`config.mk`:
```
export PLATFORM = ihp-sg13g2
export DESIGN_NAME = hazard_stall_controller
export DESIGN_NICKNAME = d
export VERILOG_FILES = /design/src/rtl/pipeline_pkg.sv /design/src/rtl/load_use_detector.sv /design/src/rtl/hazard_stall_controller.sv
export SDC_FILE = /design/constraint.sdc
export NUM_CORES = 1
export LEC_CHECK = 0
export BUFFER_PORTS_ARGS = -buffer_cell sg13g2_buf_1
export CAP_MARGIN = 10
export CELL_PAD_IN_SITES_DETAIL_PLACEMENT = 1
export CELL_PAD_IN_SITES_GLOBAL_PLACEMENT = 1
export CORE_AREA = 18 18 100 103
export DETAILED_ROUTE_END_ITERATION = 8
export DIE_AREA = 0 0 118 121
export GPL_ROUTABILITY_DRIVEN = 0
export HOLD_SLACK_MARGIN = 0.02
export PLACE_DENSITY = 0.7
export SLEW_MARGIN = 20
export SYNTH_ARGS = -nofsm -noshare
export SYNTH_HDL_FRONTEND = slang
export SYNTH_SLANG_ARGS = --single-unit
```
`constraint.sdc`:
```
create_clock -name clk -period 1.8 [get_ports clk]
set_clock_uncertainty 0.15 [all_clocks]
set_input_delay 0.36 -clock clk [delete_from_list [all_inputs] [get_ports clk]]
set_output_delay 0.36 -clock clk [all_outputs]
set_load 0.005 [all_outputs]
```
`src/rtl/pipeline_pkg.sv`:
```
// Shared pipeline-control types: mult/div FSM encoding, register $0 and the
// control bundles driven onto PC, IF/ID and ID/EX.
package pipeline_pkg;

  typedef enum logic {
    RUN     = 1'b0,
    MD_BUSY = 1'b1
  } md_state_e;

  localparam logic [4:0]  REG_ZERO  = 5'd0;
  // sll $0,$0,0 -- what IF/ID or ID/EX hold when flushed or bubbled
  localparam logic [31:0] NOP_INSTR = 32'h0000_0000;

  typedef struct packed {
    logic pc_write;
    logic ifid_write;
    logic ifid_flush;
    logic idex_bubble;
  } pipe_ctrl_t;

  localparam pipe_ctrl_t CTRL_RESET = '{pc_write: 1'b0, ifid_write: 1'b0,
                                        ifid_flush: 1'b1, idex_bubble: 1'b1};
  localparam pipe_ctrl_t CTRL_FLUSH = '{pc_write: 1'b1, ifid_write: 1'b1,
                                        ifid_flush: 1'b1, idex_bubble: 1'b1};
  localparam pipe_ctrl_t CTRL_STALL = '{pc_write: 1'b0, ifid_write: 1'b0,
                                        ifid_flush: 1'b0, idex_bubble: 1'b1};
  localparam pipe_ctrl_t CTRL_RUN   = '{pc_write: 1'b1, ifid_write: 1'b1,
                                        ifid_flush: 1'b0, idex_bubble: 1'b0};

endpackage

```
`src/rtl/load_use_detector.sv`:
```
// Combinational load-use hazard compare between the load in EX and the
// source registers of the instruction in ID.
module load_use_detector
  import pipeline_pkg::*;
(
  input  logic       i_idex_mem_read,
  input  logic [4:0] i_idex_rt,
  input  logic [4:0] i_ifid_rs,
  input  logic [4:0] i_ifid_rt,
  input  logic       i_ifid_uses_rt,
  output logic       o_load_use
);

  logic w_rs_match;
  logic w_rt_match;

  assign w_rs_match = (i_idex_rt == i_ifid_rs);
  assign w_rt_match = i_ifid_uses_rt && (i_idex_rt == i_ifid_rt);

  // $0 is hardwired, so a load targeting it never creates a dependency
  assign o_load_use = i_idex_mem_read && (i_idex_rt != REG_ZERO) && (w_rs_match || w_rt_match);

endmodule

```
`src/rtl/hazard_stall_controller.sv`:
```
// Pipeline sequencing: load-use stalls, branch flushes and mult/div HI/LO
// interlock, plus a saturating count of stalled cycles.
module hazard_stall_controller
  import pipeline_pkg::*;
#(
  parameter int unsigned MD_LATENCY = 32,
  parameter int unsigned CNT_W      = 16
) (
  input  logic             clk,
  input  logic             rst_n,
  input  logic [4:0]       i_ifid_rs,
  input  logic [4:0]       i_ifid_rt,
  input  logic             i_ifid_uses_rt,
  input  logic             i_id_mul_div,
  input  logic             i_id_uses_hilo,
  input  logic             i_idex_mem_read,
  input  logic [4:0]       i_idex_rt,
  input  logic             i_ex_branch_taken,
  output logic             o_pc_write,
  output logic             o_ifid_write,
  output logic             o_ifid_flush,
  output logic             o_idex_bubble,
  output logic             o_md_busy,
  output logic [CNT_W-1:0] o_stall_cycles
);

  localparam int unsigned MD_CNT_W = $clog2(MD_LATENCY + 1);
  localparam logic [MD_CNT_W-1:0] MD_LOAD = MD_CNT_W'(MD_LATENCY - 1);

  md_state_e           r_state;
  logic [MD_CNT_W-1:0] r_md_cnt;
  logic [CNT_W-1:0]    r_stall_cnt;

  logic       w_load_use;
  logic       w_md_haz;
  logic       w_issue;
  pipe_ctrl_t w_ctrl;

  load_use_detector u_load_use_detector (
    .i_idex_mem_read (i_idex_mem_read),
    .i_idex_rt       (i_idex_rt),
    .i_ifid_rs       (i_ifid_rs),
    .i_ifid_rt       (i_ifid_rt),
    .i_ifid_uses_rt  (i_ifid_uses_rt),
    .o_load_use      (w_load_use)
  );

  assign w_md_haz = (r_state == MD_BUSY) && (i_id_mul_div || i_id_uses_hilo);
  assign w_issue  = i_id_mul_div && !i_ex_branch_taken && !w_load_use && !w_md_haz;

  // Taken branch wins over any stall: the ID instruction is discarded anyway
  always_comb begin
    w_ctrl = CTRL_RUN;
    if (!rst_n) begin
      w_ctrl = CTRL_RESET;
    end else if (i_ex_branch_taken) begin
      w_ctrl = CTRL_FLUSH;
    end else if (w_load_use || w_md_haz) begin
      w_ctrl = CTRL_STALL;
    end
  end

  // A branch flush while busy leaves the count alone: the mult/div is older
  always_ff @(posedge clk or negedge rst_n) begin
    if (!rst_n) begin
      r_state  <= RUN;
      r_md_cnt <= '0;
    end else begin
      case (r_state)
        RUN: begin
          if (w_issue) begin
            r_state  <= MD_BUSY;
            r_md_cnt <= MD_LOAD;
          end
        end
        MD_BUSY: begin
          r_md_cnt <= r_md_cnt - MD_CNT_W'(1);
          if (r_md_cnt == MD_CNT_W'(1)) begin
            r_state <= RUN;
          end
        end
        default: begin
          r_state <= RUN;
        end
      endcase
    end
  end

  always_ff @(posedge clk or negedge rst_n) begin
    if (!rst_n) begin
      r_stall_cnt <= '0;
    end else if (!w_ctrl.pc_write && (r_stall_cnt != {CNT_W{1'b1}})) begin
      r_stall_cnt <= r_stall_cnt + CNT_W'(1);
    end
  end

  assign o_pc_write     = w_ctrl.pc_write;
  assign o_ifid_write   = w_ctrl.ifid_write;
  assign o_ifid_flush   = w_ctrl.ifid_flush;
  assign o_idex_bubble  = w_ctrl.idex_bubble;
  assign o_md_busy      = (r_state == MD_BUSY);
  assign o_stall_cycles = r_stall_cnt;

endmodule

```
==> results of run 1 <==
-- synth_stat cells, types with 3 or more instances --
master    count
nor2b_1       3
xnor2_1      13
inv_1         5
xor2_1        9
nand2_1      10
dfrbpq_1     23
mux2_1        3
o21ai_1      11
nand4_1       8
and2_1        7
nand3_1       9
-- cell type report --
class                   count  area share [%]
clock buffers               5            2.68
multi-input cells          94            38.8
flip-flops and latches     23            41.6
repair buffers             56            15.7
inverters                   5            1.00
clock inverters             1           0.201
-- logic make-up after synthesis --
| logic type | count (synthesis) | share of synthesized area, % |
|---|---|---|
| AND/OR/NAND/NOR | 55 | 24.2 |
| AO/OA/AOI/OAI | 14 | 5.86 |
| flip-flops | 23 | 49.8 |
| buffers and inverters | 9 | 3.61 |
| XOR/XNOR | 22 | 14.1 |
| multiplexers | 3 | 2.41 |
-- worst reg2reg max path, stage by stage (launching register included) --
cell	delay [ps]
dfrbpq_1	230
and4_1	190
and2_2	130
and4_1	190
nand4_1	150
buf_1	170
nand4_1	90
xnor2_1	100
-- flip-flops by register name, summed over array words and instances (netlist names) --
register / flops
r_md_cnt: 6
o_md_busy: 1
o_stall_cycles: 16
-- per-layer routing --
metal	track usage [%]	wire length [um]	up-vias
Metal3	7.57	2120	6
Metal4	0	10	0
Metal2	11.8	2420	448
Metal5	0	0	-
Metal1	-	-	571
-- metrics by stage --
stage	setup WS, ps	utilization (%)	power (mW)	hold WS (ps)	std cells
finish	112	39.9	1.21	142	184
global route	-16.2	39.9	1.27	150	184
CTS	46.2	39.4	1.22	146	179
detailed placement	40.0	38.2	1.01	134	173
global placement	91.6	38.2	1.01	133	173
floorplan	169	-	0.922	117	126
-- report_power, final --
group	internal (mW)	total, mW	switching, mW
sequential	0.782	0.828	0.0457
clock	0.104	0.210	0.106
combinational	0.0947	0.175	0.0803
-- what timing repair did --
action,CTS,global route
gates resized for setup,0,1
hold endpoints to repair,0,0
setup buffers,0,5
hold buffers,0,0
setup endpoints to repair,0,2
-- final timing paths --
| kind | startpoint | to | slack [ps] | cells past startpoint |
|---|---|---|---|---|
| setup / recovery | i_idex_rt[4] | o_ifid_write | 110 | 8 |
| hold / removal | o_stall_cycles[3] | o_stall_cycles[3] | 140 | 1 |
| setup reg to reg | o_stall_cycles[0] | o_stall_cycles[7] | 260 | 7 |
| hold reg to reg | o_stall_cycles[3] | o_stall_cycles[3] | 140 | 1 |
| max in group asynchronous | rst_n | o_stall_cycles[3] | 680 | 3 |
| min in group asynchronous | rst_n | o_stall_cycles[0] | 300 | 1 |
==> impl_metrics.toml, run 1 <==
[drt]
drt_wl_total_um = 4550
detail_route.drc_violations = 0
via_count = 1025
firstDrtPassIters = 4
avgViaCountPerCell = 5.57
drt_iter0_drc = 16
post_drt_wl_per_cell_um = 24.7
ant_nets = 0

[final_layout]
layout-drive-gt1-share_pct = 5.98
final_cell_mix = "buf_1, dfrbpq_1, xnor2_1"
area_growth_pct = 19.9
multi_input_area_sq_um = 1050
n_fill_cell = 499
final_area_sq_um = 2710
final_common_cell = "buf_1"
regArea_sq_um = 1130
final_nets = 207
n_antenna_cell = 0

[power]
power.density_cell_area_nw_per_um2 = 448
p_leak_nw = 246
vdd_drop_max_mv = 2.72

[clocking]
cts-root-buf = "buf_4"
insertion_delay_ps = 190
clock_path_buffers = 2
cts_tree = "done"
clock-sinks = 23
cts_buffers = 5
htree_levels = 2
clk_pin_slew_ps = 40

[synthesis]
ys_seq_area_share_pct = 49.8
synth_top_area_cell = "dfrbpq_1"
syn_inst = 126
synth_top_area_share_pct = 49.8
ys_dominant_reg_cell = "dfrbpq_1"
syn_area_sq_um = 2260
syn_area_per_cell_sq_um = 17.9
ys_types = 30
ys_warn_count = 1
synth_fp_nets = 148
ys_ff_latch = 23
netlist_top_cells_area = "dfrbpq_1, xnor2_1, xor2_1"

[floorplan]
die_w_um = 118
io_pins = 43
taps = 0
dieArea_sq_um = 14300
die_height_um = 121
rows = 22
core_area_sq_um = 6790
start_util_pct = 33.3

[critical_path]
crit_chain = "buf_1 > xor2_1 > nor3_1 > a22oi_1 > o21ai_1 > buf_2 > inv_1 > buf_1"
worstPathRequired_ps = 1290
crit_path_frequent_cell = "buf_1"
endpoint_kind = "output port"
worst-setup-path-type = "input port to output port"
path_delay_family = "buffers and inverters"
crit_buf_inv = 4
crit_path_top_delay_cell = "a22oi_1"
crit_path_start_kind = "input port"
worst-path-max-fanout = 4
cpPeakStageDelay_ps = 140
arrival_ps = 1180

[sta]
setup_viol = 0
fmax_mhz = 592
drv_slew = 0
fin_crit_ps = 1690
finalHoldViolCount = 0
drv_fanout = 0
relSlewSlack_pct = 88.6
setup_tns_ps = 0
fin_crit_sh_pct = 93.8
tightest_slew_ps = 286

[global_routing]
groute.usage.overall_pct = 4.69
grt.overflow.total = 0
grt_antenna_before_repair = 0
grt_first_pass_wirelength_um = 7470
grt_max_degree = 9
grt_pass1_vias = 1147

[worst_hold_path]
worst_hold_path_type = "flip-flop to flip-flop"

[outcome]
status = "finished clean"

[run]
drv_cap = 0

[place]
dp_hpwl_um = 3780
postPlaceCellArea_sq_um = 2590
portBuffers = 42
No activity file was read; power rests on OpenSTA's default activity.
==> run 2, diff against run 1 <==
--- a/config.mk
+++ b/config.mk
@@ -14,7 +14,7 @@
 export DIE_AREA = 0 0 118 121
 export GPL_ROUTABILITY_DRIVEN = 0
 export HOLD_SLACK_MARGIN = 0.02
-export PLACE_DENSITY = 0.7
+export PLACE_DENSITY = 0.73
 export SLEW_MARGIN = 20
 export SYNTH_ARGS = -nofsm -noshare
 export SYNTH_HDL_FRONTEND = slang
==> constraint.sdc (replaced) <==
create_clock -name clk -period 1.4 [get_ports clk]
set_clock_uncertainty 0.15 [all_clocks]
set_input_delay 0.28 -clock clk [delete_from_list [all_inputs] [get_ports clk]]
set_output_delay 0.28 -clock clk [all_outputs]
set_load 0.005 [all_outputs]
==> impl_metrics.toml, run 2 (synthesized netlist as in run 1, its figures left out) <==
[final_layout]
layout-drive-gt1-share_pct = 13.6
final_common_cell = "buf_1"
n_fill_cell = 481
final_nets = 221
final_area_sq_um = 3020
instances_no_fill = 198
final_cell_mix = "buf_1, dfrbpq_1, xnor2_1"
area_growth_pct = 33.6
largest_reg_flops = 16
n_antenna_cell = 0

[worst_hold_path]
worst_hold_path_type = "flip-flop to flip-flop"
holdPathStages = 1

[sta]
setup_ws_ps = -136
drv_fanout = 0
fin_crit_sh_pct = 110
setup_viol = 17
fin_crit_ps = 1540
tightest_slew_ps = 215
fmax_mhz = 651
relSlewSlack_pct = 91.4
rsz0062_at_grt = "yes"
drv_slew = 0
finalHoldViolCount = 0

[critical_path]
crit_chain = "buf_2 > xor2_1 > nor4_2 > a22oi_1 > o21ai_1 > buf_8 > inv_8 > buf_8"
crit_path_frequent_cell = "buf_8"
worstPathRequired_ps = 970
crit_path_top_delay_cell = "o21ai_1"
r2r_cells = 7
path_delay_family = "buffers and inverters"
crit_buf_inv = 4
endpoint_kind = "output port"
cpPeakStageDelay_ps = 170
cp.depth = 8
crit_path_start_kind = "input port"
worst-setup-path-type = "input port to output port"
worst-path-max-fanout = 3
arrival_ps = 1110

[drt]
detail_route.drc_violations = 0
drt_wl_total_um = 5020
drt_iter0_drc = 52
post_drt_wl_per_cell_um = 25.3
via_count = 1106
avgViaCountPerCell = 5.59
firstDrtPassIters = 4
ant_nets = 0

[global_routing]
grt_antenna_before_repair = 0
grt_first_pass_wirelength_um = 7800
grt_max_degree = 9
grt_pass1_vias = 1201
grt.overflow.total = 0
groute.usage.overall_pct = 5.07

[floorplan]
rows = 22
die_w_um = 118
start_util_pct = 33.3
core_area_sq_um = 6790
die_height_um = 121
taps = 0
io_pins = 43
dieArea_sq_um = 14300

[outcome]
status = "finished, violations left"
violations = "setup timing"

[power]
power.density_cell_area_nw_per_um2 = 540
p_leak_nw = 235
vdd_drop_max_mv = 7.30

[place]
dp_hpwl_um = 4060
place_inst = 186
postPlaceCellArea_sq_um = 2730
portBuffers = 42

[run]
drv_cap = 0

[clocking]
cts_hold_buf = 0
cts-root-buf = "buf_4"
clock-sinks = 23
clock_path_buffers = 2
cts_buffers = 5
htree_levels = 2
cts_tree = "done"
insertion_delay_ps = 190
clk_pin_slew_ps = 40
## run 2: cell types whose count changed in the layout (fill, tap and decap cells not counted), moves of 2 or more
cell,previous run,this run
buf_8,1,9
nand2_2,0,2
nand2_1,10,8
buf_1,53,56
## run 2: per-stage QoR
stage | setup WS [ps] | hold WS [ps] | util, % | total power [mW] | TNS [ps]
2_1_floorplan | -63.5 | 117 | - | 1.19 | -77.4
3_3_place_gp | -169 | 129 | 40.2 | 1.32 | -2870
3_5_place_dp | -264 | 142 | 40.2 | 1.34 | -4540
4_1_cts | -133 | 154 | 42.4 | 1.62 | -1250
5_1_grt | -201 | 161 | 44.5 | 1.71 | -2370
6_report | -136 | 138 | 44.5 | 1.63 | -1010
## run 2: layout make-up
cell class | count | area (sq um) | area share (%)
Inverter | 5 | 39.9 | 1.32
Multi-Input combinational cell | 94 | 1070 | 35.4
Clock inverter | 1 | 5.44 | 0.180
Timing Repair Buffer | 70 | 706 | 23.4
Clock buffer | 5 | 72.6 | 2.40
Sequential cell | 23 | 1130 | 37.3
## run 2: power by group
part	switching, mW	internal [mW]
Clock	0.138	0.134
Combinational	0.144	0.173
Sequential	0.0381	1.01
Total	0.320	1.31
## run 2: path summary, 6_finish.rpt
kind                                      to  slack, ps         startpoint
min in group asynchronous          o_md_busy        180              rst_n
hold reg to reg            o_stall_cycles[6]        140  o_stall_cycles[6]
setup / recovery                o_ifid_write       -140       i_idex_rt[1]
setup reg to reg           o_stall_cycles[3]        -10  o_stall_cycles[1]
hold / removal             o_stall_cycles[6]        140  o_stall_cycles[6]
max in group asynchronous  o_stall_cycles[6]        420              rst_n
## run 2: worst reg2reg max path: stages (launching register included)
cell and delay (ps):
dfrbpq_1 190, and4_1 170, and2_2 110, and4_1 200, nand4_1 160, buf_4 140, nand4_1 70, xnor2_1 100
## run 2: repair_timing
| action | 4_1_cts | 5_1_grt |
|---|---|---|
| endpoints found under the setup margin | 14 | 25 |
| setup buffers | 3 | 3 |
| gates resized for setup | 8 | 13 |
| pin swaps | 11 | 8 |
## run 2: per-layer routing
layer	wire, um	GRT usage, %
Metal5	0	0
Metal4	22	0
Metal3	2160	7.54
Metal2	2840	13.6
